<file path="src/rtl/imem_loader.sv">
// imem_loader: boot-time program loader for the single-cycle MIPS core.
// Packs a byte stream big-endian into 32-bit words, writes them to the
// instruction memory at consecutive word addresses, then releases the core.
module imem_loader #(
  parameter int DEPTH = 256,  // instruction memory capacity in words
  parameter int CW    = 9     // word_count width, 2**CW > DEPTH
) (
  input  logic          clk,
  input  logic          rst,
  input  logic [7:0]    in_data,
  input  logic          in_valid,
  input  logic          in_last,
  output logic          in_ready,
  input  logic          reload,
  output logic          wr_en,
  output logic [31:0]   wr_addr,
  output logic [31:0]   wr_data,
  output logic          cpu_run,
  output logic [CW-1:0] word_count,
  output logic          partial,
  output logic          overflow
);

  typedef enum logic [1:0] {
    LOAD  = 2'd0,
    WRITE = 2'd1,
    RUN   = 2'd2
  } state_e;

  // Index of the last word the memory can hold; reaching it without
  // in_last ends the load with overflow set.
  localparam logic [CW-1:0] LAST_IDX = CW'(DEPTH - 1);

  state_e        state_q, state_d;
  logic [1:0]    byte_idx_q, byte_idx_d;
  logic [31:0]   shift_q, shift_d;
  logic [CW-1:0] word_count_q, word_count_d;
  logic          partial_q, partial_d;
  logic          overflow_q, overflow_d;
  logic          last_q, last_d;     // current word was closed by in_last
  logic          accept;

  // in_ready is forced low while reset is held so no byte is taken then.
  assign in_ready = (state_q == LOAD) && !rst;
  assign accept   = in_valid && in_ready;

  // Write port is only driven during the single WRITE cycle; otherwise
  // it stays at zero so wr_addr never shows an out-of-range value.
  assign wr_en      = (state_q == WRITE);
  assign wr_addr    = wr_en ? 32'({word_count_q, 2'b00}) : 32'd0;
  assign wr_data    = wr_en ? shift_q : 32'd0;
  assign cpu_run    = (state_q == RUN);
  assign word_count = word_count_q;
  assign partial    = partial_q;
  assign overflow   = overflow_q;

  // State register and datapath registers, cleared asynchronously.
  // NOTE: sequential state uses non-blocking (<=) so every flop samples
  // the pre-edge values; blocking here would create ordering races.
  always_ff @(posedge clk or posedge rst) begin
    if (rst) begin
      state_q      <= LOAD;
      byte_idx_q   <= 2'd0;
      shift_q      <= 32'd0;
      word_count_q <= '0;
      partial_q    <= 1'b0;
      overflow_q   <= 1'b0;
      last_q       <= 1'b0;
    end else begin
      state_q      <= state_d;
      byte_idx_q   <= byte_idx_d;
      shift_q      <= shift_d;
      word_count_q <= word_count_d;
      partial_q    <= partial_d;
      overflow_q   <= overflow_d;
      last_q       <= last_d;
    end
  end

  // Next-state logic: byte packing in LOAD, word commit in WRITE,
  // reload handling in RUN.
  always_comb begin
    // NOTE: every signal gets a default before the case so no path can
    // leave one unassigned, which would otherwise infer a latch.
    state_d      = state_q;
    byte_idx_d   = byte_idx_q;
    shift_d      = shift_q;
    word_count_d = word_count_q;
    partial_d    = partial_q;
    overflow_d   = overflow_q;
    last_d       = last_q;

    unique case (state_q)
      LOAD: begin
        if (accept) begin
          // Big-endian: first byte of the word lands in the top lane.
          case (byte_idx_q)
            2'd0:    shift_d[31:24] = in_data;
            2'd1:    shift_d[23:16] = in_data;
            2'd2:    shift_d[15:8]  = in_data;
            default: shift_d[7:0]   = in_data;
          endcase
          byte_idx_d = byte_idx_q + 2'd1;
          if (in_last) begin
            last_d  = 1'b1;
            state_d = WRITE;
            // Lower lanes are already zero since the shift register is
            // cleared after every write.
            if (byte_idx_q != 2'd3) partial_d = 1'b1;
          end else if (byte_idx_q == 2'd3) begin
            state_d = WRITE;
          end
        end
      end

      WRITE: begin
        word_count_d = word_count_q + 1'b1;
        byte_idx_d   = 2'd0;
        shift_d      = 32'd0;
        last_d       = 1'b0;
        if (last_q) begin
          state_d = RUN;
        end else if (word_count_q == LAST_IDX) begin
          state_d    = RUN;
          overflow_d = 1'b1;
        end else begin
          state_d = LOAD;
        end
      end

      RUN: begin
        if (reload) begin
          state_d      = LOAD;
          byte_idx_d   = 2'd0;
          shift_d      = 32'd0;
          word_count_d = '0;
          partial_d    = 1'b0;
          overflow_d   = 1'b0;
          last_d       = 1'b0;
        end
      end

      default: state_d = LOAD;
    endcase
  end

endmodule

</file>
<file path="config.mk">
export PLATFORM = ihp-sg13g2
export DESIGN_NAME = imem_loader
export DESIGN_NICKNAME = d
export VERILOG_FILES = /design/src/rtl/imem_loader.sv
export SDC_FILE = /design/constraint.sdc
export NUM_CORES = 1
export LEC_CHECK = 0
export BUFFER_PORTS_ARGS = -buffer_cell sg13g2_buf_4
export CORE_MARGIN = 35
export CORE_UTILIZATION = 51
export DETAILED_ROUTE_END_ITERATION = 7
export GPL_ROUTABILITY_DRIVEN = 0
export PLACE_DENSITY = 0.89
export RECOVER_POWER = 100
export SYNTH_ARGS = -nofsm -noshare
export SYNTH_HDL_FRONTEND = slang
export SYNTH_SLANG_ARGS = --single-unit
</file>
<file path="constraint.sdc">
create_clock -name clk -period 1.6 [get_ports clk]
set_input_delay 0.32 -clock clk [delete_from_list [all_inputs] [get_ports clk]]
set_output_delay 0.32 -clock clk [all_outputs]
set_load 0.01 [all_outputs]
</file>
* Word level (Yosys, flattened, before mapping)
Cells that the tools add are included. W data, S select, Z words.
Word-level totals: register bits after elaboration 48, input port bits 13, output and inout port bits 78, logic and storage cells 80
Cells by class: add/sub/neg operators 2, eq/ne operators 18, multiplexer cells 31, reduce and logical (&&, ||, !) cells 19
Operators with widths (number):
- $mux W32 | 3
- $pmux W32 S3 | 1
- $mux W8 | 4
- $reduce_and A4 Y1 | 6
- $pmux W9 S2 | 1
- $mux W2 | 7
- $ne A2 B2 Y1 const B | 6
- $pmux W2 S3 | 2
- $mux W11 | 1
- $ne A2 B1 Y1 const B | 5
- $add A9 B1 Y9 const B | 1
- $eq A9 B8 Y1 const B | 1
- $mux W9 | 1
- $mux W1 | 8
- $eq A2 B2 Y1 const B | 3
- $reduce_and A3 Y1 | 2
- $reduce_and A5 Y1 | 1
- $eq A2 B1 Y1 const B | 2
- $logic_not A2 Y1 | 2
- $pmux W1 S2 | 2
- $reduce_bool A2 Y1 | 2
- $ne A3 B2 Y1 const B | 1
- $pmux W1 S3 | 1
- $reduce_bool A3 Y1 | 1
- other kinds (5) | 6

* Logic depth before layout (Yosys ltp)
Gate-level depths: netlist of run 1.
word-level depth 5, gate-level depth with buffers 7, gate-level depth less buffers 4

* Worst setup path before layout of run 1
Ideal clock, no wire load.
path kind register -> output, start reg state_q[0], end out wr_data[23], data arrival time 0.783 ns, required time 1.280 ns, slack 0.497 ns, stages on the path, launching flop included 6, buffers on the path 3, cell sequence dfrbpq_1 buf_4 nor2b_2 buf_2 buf_2 and2_1
Between the ends: longest elaborated chain between the ends 2
RTL lines:
- start: declaration | line 34 | state_e state_q, state_d;
- start signal: assignment | line 70 | state_q <= state_d;
- $eq A2 B1 Y1 | line 49 | assign wr_en = (state_q == WRITE);
- net wr_en | line 15 | output logic wr_en,
- $mux W32 | line 51 | assign wr_data = wr_en ? shift_q : 32'd0;
- end: declaration | line 17 | output logic [31:0] wr_data,
The timed path passes the listed nets, and every way through them passes these cells.

* Worst setup path in the final report of run 1
start reg state_q[0], end out wr_data[16]
Between the ends: longest elaborated chain between the ends 2
RTL lines (line):
- $eq A2 B1 Y1 | 49
- $mux W32 | 51
No other way between the ends.

==> results of run 1 <==
sequential cells by signal, indices dropped and copies added, names as in the netlist:
name / flops
partial: 1
overflow: 1
word_count: 9
state_q: 2
shift_q: 32
last_q: 1
byte_idx_q: 2
area by class of cell:
| cell class | count | area share |
|---|---|---|
| inverter | 8 | 0.00840 |
| clock buffer | 9 | 0.0252 |
| multi-input combinational | 152 | 0.330 |
| tie | 23 | 0.0322 |
| timing repair buffer | 88 | 0.150 |
| sequential | 48 | 0.454 |
cell families after synthesis:
logic type             Yosys count  synth area share
AO/OA/AOI/OAI                   24            0.0564
XOR/XNOR                         2           0.00658
buffers and inverters           41            0.0745
flip-flops                      48             0.533
multiplexers                    33             0.136
other                            1           0.00165
AND/OR/NAND/NOR                 93             0.192
cell usage in the layout, fill, tap and decap left out:
cell type and count:
nand2b_1 4, nand3b_1 1, nand4_1 1, buf_8 1, inv_1 8, nor2b_2 1
o21ai_1 10, and2_1 52, a21oi_1 7, dfrbpq_1 48, nor2b_1 3, nand2_2 2
or2_1 1, nor3_1 5, nand3_1 5, a22oi_1 2, or3_1 1, xor2_1 1
nand2_1 9, a221oi_1 5, xnor2_1 1, buf_4 26, nor2_2 2, tielo 23
mux2_1 33, buf_1 70, nor2_1 6
power by group:
group	switching (W)	internal (W)	total, W
clock network	0.000250	0.000207	0.000457
logic	0.000394	0.000454	0.000848
registers	0.000221	0.00232	0.00254
total	0.000865	0.00298	0.00384
tightest hold or removal path: stages (launching register included):
cell	delay (ns)
dfrbpq_1	0.18
nand2_1	0.03
o21ai_1	0.04
layer usage:
metal   up-vias  track usage  share of wire
Metal1      975            -              -
Metal2      865        0.146           0.54
Metal3       59       0.0792           0.41
Metal4        2            0          0.045
Metal5        -            0         0.0017
per-stage QoR:
step | instances | area [um^2] | utilization
final | 328 | 5180 | 0.644
after global routing | 328 | 5180 | 0.644
after CTS | 328 | 5560 | 0.690
after detailed placement | 319 | 5430 | 0.674
after global placement | 319 | 5430 | 0.674
after floorplan | 264 | 4570 | -
worst paths after layout:
path | cells after the start | endpoint
setup / recovery | 5 | wr_data[16]
hold / removal | 2 | overflow$_DFFE_PP0P_
setup reg to reg | 5 | shift_q[16]$_DFFE_PP0P_
hold reg to reg | 2 | overflow$_DFFE_PP0P_
max in group asynchronous | 4 | shift_q[21]$_DFFE_PP0P_
min in group asynchronous | 2 | shift_q[24]$_DFFE_PP0P_
==> flow_summary_export.csv, run 1 <==
group,metric,value,unit
synthesis,yosys.area.top_type_share,0.533,
critical_path,critical_path.max_stage_delay,0.25,ns
timing,max_freq,660,MHz
clock_network,clk_latency,0.23,ns
synthesis,synth-main-ff-cell,"dfrbpq_1",
floorplan,tap_cells,0,
synthesis,ys_ff_latch,48,
timing,setup_viol,0,
synthesis,synth.most_common_cell,"and2_1",
timing,rsz0062_at_grt,"no",
cells_and_area,register_area,0.00235,mm^2
global_route,gr-usage-all-layers,0.0545,
drt,finalWirelength,10.7,mm
cells_and_area,fillCellCount,407,
synthesis,ys_seq_area_frac,0.533,
timing,finClkSkew,0.00355,ns
power_and_ir_drop,total_power,0.00384,W
drt,final_antenna_net_count,0,
drt,first_iter_violations,132,
floorplan,initial_core_util,0.547,
floorplan,die_width,163,um
hold_path,min_from,"overflow$_DFFE_PP0P_",
synthesis,synth.avg_cell_area,18.2,um^2
critical_path,worstPathRequired,1.28,ns
clock_network,root_buffer,"buf_4",
synthesis,synth_area_leaders,"dfrbpq_1, mux2_1, and2_1, buf_1, o21ai_1",
critical_path,critPathArrivalTime,1.20,ns
synthesis,netlist_area,0.00441,mm^2
flow_run,cap_viol_max_count,0,
critical_path,cp_slowest_cell,"dfrbpq_1",
critical_path,path_class,"flip-flop to output pin",
timing,drv_slew,0,
critical_path,startpoint,"state_q[0]$_DFFE_PP0P_",
global_route,grt_pass1_vias,1897,
timing,max_slew_margin,0.869,
power_and_ir_drop,pwr_density_cell,741,mW/mm^2
floorplan,num_rows,23,
placed_design,portBuffers,67,
clock_network,cts_resized,0,
critical_path,cp_max_fo,8,
drt,num_vias,1901,
synthesis,yosys_warnings,1,
placed_design,dp_slack,0.195,ns
power_and_ir_drop,leakagePower,210,nW
drt,first_pass_iters,4,
floorplan,die_h,163,um
cells_and_area,n_antenna_cell,0,
floorplan,core_area,0.00805,mm^2
timing,drv_fanout,0,
global_route,grt_overflow,0,
clock_network,clock_path_buffers,2,
critical_path,worstReg2RegStart,"state_q[0]$_DFFE_PP0P_",
hold_path,hold_path.class,"flip-flop to flip-flop",
critical_path,cp-end-kind,"output pin",
synthesis,synth_cells,242,
drt,via_per_inst,5.80,
critical_path,cp_cell_sequence,"nor2b_2 > buf_8 > buf_1 > and2_1 > buf_1",
drt,wl_per_cell,32.5,um
drt,post-route-drc-count,0,
cells_and_area,multiInputGateArea,0.00171,mm^2
drt,dr_wl_metal3,4.40,mm
synthesis,yosys.area.top_type,"dfrbpq_1",
cells_and_area,drive_gt1_frac,0.0976,
clock_network,cts.sinks,48,
timing,finalCriticalPeriod,1.52,ns
power_and_ir_drop,vdd_drop_max,6.80,mV
global_route,grt_max_degree,9,
timing,final_hold_viol_count,0,
global_route,antenna_found_initial,0,
synthesis,synth_cell_types,28,
critical_path,crit_buf_inv,3,
timing,worst_pin_slew,0.328,ns
timing,fin_crit_sh,0.947,
cells_and_area,layout.nets,343,
outcome,outcome,"complete, no violations",
clock_network,h-tree-depth,3,
timing,hold_slack,0.294,ns
timing,finalWorstSetupSlack,0.0848,ns
cells_and_area,area_growth,17.6,%
synthesis,ys_top_cells_by_count,"and2_1, dfrbpq_1, mux2_1, buf_1, o21ai_1",
critical_path,cp_common_cell,"buf_1",
clock_network,cts_tree,"built",
global_route,grt_first_pass_wirelength,15.3,mm
drt,routedLengthmetal2,5.78,mm
placed_design,dpl.hpwl,8.97,mm
critical_path,cp_top_family,"buffers and inverters",
timing,fin_setup_tns,0,ns
clock_network,hold_buffers,0,
critical_path,cp-start-kind,"flip-flop",
clock_network,clk_pin_slew,0.05,ns
floorplan,dieArea,0.0266,mm^2
critical_path,ff2ff_setup_slack,0.18,ns
drt,dr_wl_metal4,476,um
floorplan,io-pin-count,91,
clock_network,cts_buffers,9,
clock_network,cts_setup_buffers,0,
Power figures use the tool's default switching activity.
==> run 2: changes to the inputs <==
Settings changed: ABC_AREA set to 1, CORE_UTILIZATION 51 to 52, PLACE_DENSITY 0.89 to 0.9.
==> run 2 against run 1 <==
  * Worst setup slack gained 0.042 ns
  * Sequential share of layout area shrank 3.3 points
  * Power grew 29%
  * Global-route usage grew 0.25 points
  * Flip-flop and latch count is the same
  * Worst hold slack lost 0.038 ns
  * Core utilization grew 0.87 points
  * Clock power shrank 0.9%
  * Critical path depth grew 5
  * Wire length grew 6.4%
  * Final area grew 7.9%
  * Maximum frequency grew 2.9%
  * Critical path type is now flip-flop to flip-flop
  * Critical endpoint is now shift_q[2]$_DFFE_PP0P_
  * Highest routed layer is now Metal4
==> flow_summary_export.csv, run 2 <==
group,metric,value,unit
synthesis,yosys.area.top_type,"dfrbpq_1",
timing,rsz0062_at_grt,"no",
synthesis,ys_ff_latch,48,
power_and_ir_drop,vdd_drop_max,10.8,mV
timing,setup_viol,0,
cells_and_area,final_common_cell,"nand2_1",
drt,post-route-drc-count,0,
floorplan,tap_cells,0,
cells_and_area,drive_gt1_frac,0.118,
drt,routedLengthmetal2,6.01,mm
power_and_ir_drop,leakagePower,212,nW
critical_path,cp-end-kind,"flip-flop",
global_route,grt_pass1_vias,2304,
clock_network,cts.sinks,48,
placed_design,dpl.hpwl,9.62,mm
global_route,gr-usage-all-layers,0.0570,
drt,dr_wl_metal4,334,um
clock_network,clk_latency,0.23,ns
cells_and_area,layout.nets,431,
power_and_ir_drop,pwr_density_cell,884,mW/mm^2
clock_network,clock_path_buffers,2,
flow_run,cap_viol_max_count,0,
global_route,antenna_found_initial,0,
floorplan,dieArea,0.0271,mm^2
timing,fin_crit_sh,0.921,
cells_and_area,area_growth,20.2,%
cells_and_area,final_cell_mix,"nand2_1, buf_1, dfrbpq_1, nor2b_1, nand3_1",
synthesis,synth_cells,326,
synthesis,yosys.area.top_type_share,0.505,
drt,first_iter_violations,142,
timing,finClkSkew,0.00506,ns
placed_design,placed_cells,405,
critical_path,path_class,"flip-flop to flip-flop",
critical_path,critPathArrivalTime,1.58,ns
synthesis,synth.avg_cell_area,14.3,um^2
synthesis,synth_cell_types,21,
drt,dr_wl_metal3,5.01,mm
synthesis,ys_top_cells_by_count,"nand2_1, dfrbpq_1, nand3_1, nor2b_1, buf_1",
outcome,outcome,"complete, no violations",
timing,fin_setup_tns,0,ns
timing,max_slew_margin,0.887,
floorplan,io-pin-count,91,
drt,highest_layer,"Metal4",
cells_and_area,instances_no_fill,416,
global_route,grt_max_degree,9,
synthesis,ys_seq_area_frac,0.505,
clock_network,clk_pin_slew,0.05,ns
cells_and_area,largest_register_ff_count,32,
floorplan,initial_core_util,0.543,
cells_and_area,final_area,0.00560,mm^2
synthesis,synth.most_common_cell,"nand2_1",
placed_design,placed_cell_area,0.00566,mm^2
drt,num_vias,2221,
synthesis,synth_area_leaders,"dfrbpq_1, nand2_1, nand3_1, nor2b_1, buf_1",
global_route,grt_first_pass_wirelength,16.6,mm
clock_network,root_buffer,"buf_4",
hold_path,hold_path.class,"primary input to flip-flop",
floorplan,die_width,165,um
timing,hold_slack,0.256,ns
synthesis,netlist_area,0.00465,mm^2
drt,wl_per_cell,27.3,um
timing,drv_slew,0,
drt,via_per_inst,5.34,
clock_network,cts_tree,"built",
critical_path,cp-start-kind,"flip-flop",
power_and_ir_drop,total_power,0.00495,W
drt,final_antenna_net_count,0,
timing,max_freq,679,MHz
critical_path,worstPathRequired,1.71,ns
timing,worst_pin_slew,0.283,ns
floorplan,num_rows,24,
cells_and_area,regMostFlops,"shift_q",
global_route,grt_overflow,0,
cells_and_area,n_antenna_cell,0,
synthesis,yosys_warnings,1,
timing,final_hold_viol_count,0,
timing,drv_fanout,0,
clock_network,cts_buffers,9,
timing,finalCriticalPeriod,1.47,ns
drt,first_pass_iters,4,
floorplan,core_area,0.00858,mm^2
floorplan,die_h,165,um
placed_design,portBuffers,67,
clock_network,h-tree-depth,3,
synthesis,synth-main-ff-cell,"dfrbpq_1",
critical_path,cp_max_fo,8,
drt,finalWirelength,11.4,mm
## run 2: changes by cell type in the layout (fill, tap and decap cells not counted), moves of 21 or more
| cell | change |
|---|---|
| nand2_1 | +83 |
| mux2_1 | -33 |
| buf_1 | -21 |
| and2_1 | -51 |
| nand3_1 | +37 |
| nor2b_1 | +40 |
## run 2: cell type report
cell class	count	area (um^2)
clock buffers	9	131
tie cells	23	167
inverters	22	136
flip-flops and latches	48	2350
repair buffers	94	998
multi-input cells	220	1810
fillers	463	2980
## run 2: per-layer routing
metal,track usage,vias to the layer above
Metal3,0.0893,35
Metal2,0.142,987
Metal1,-,1199
Metal4,0.00300,0
Metal5,0,-
## run 2: cells by family (layout without fill, tap and decap cells)
kind of cell / Yosys count / count (layout) / share of synthesized area
flip-flops: 48 / 48 / 0.505
other: 1 / 23 / 0.00156
buffers and inverters: 57 / 125 / 0.0967
AND/OR/NAND/NOR: 202 / 202 / 0.361
AO/OA/AOI/OAI: 18 / 18 / 0.0355
## run 2: final timing paths
check	startpoint	endpoint	slack, ns	depth (start not counted)
min in group asynchronous	rst	byte_idx_q[1]$_DFFE_PP0P_	0.67	3
max in group asynchronous	rst	last_q$_DFFE_PP0P_	0.40	5
max	state_q[0]$_DFFE_PP0P_	shift_q[2]$_DFFE_PP0P_	0.13	10
min	reload	partial$_DFFE_PP0P_	0.26	2
min reg2reg	shift_q[15]$_DFFE_PP0P_	shift_q[15]$_DFFE_PP0P_	0.29	2
max reg2reg	state_q[0]$_DFFE_PP0P_	shift_q[2]$_DFFE_PP0P_	0.13	10
## run 2: timing repair
item                                    in CTS  in global routing
resized for setup                            0                  2
endpoints found under the setup margin       0                 18
hold buffers                                 0                  0
setup buffers                                0                  2
## run 2: worst max-delay path, cell delays in order (launching register included)
cell and delay (ns):
dfrbpq_1 0.24, inv_4 0.04, nand2_1 0.10, inv_4 0.06, nand2_2 0.05, nand2_1 0.08, nor2b_1 0.18, buf_1 0.21
nand2_1 0.25, nand2_1 0.08, nand2_1 0.06
## run 2: power breakdown
group	switching [W]	internal (W)
sequential	0.000200	0.00237
combinational	0.00118	0.000743
clock	0.000246	0.000207
## run 2: stage by stage
stage / util / setup WS, ns
after detailed placement: 0.659 / 0.290
after floorplan: - / 0.177
after global placement: 0.659 / 0.359
final: 0.652 / 0.127
after global routing: 0.652 / 0.0233
after CTS: 0.675 / 0.0300
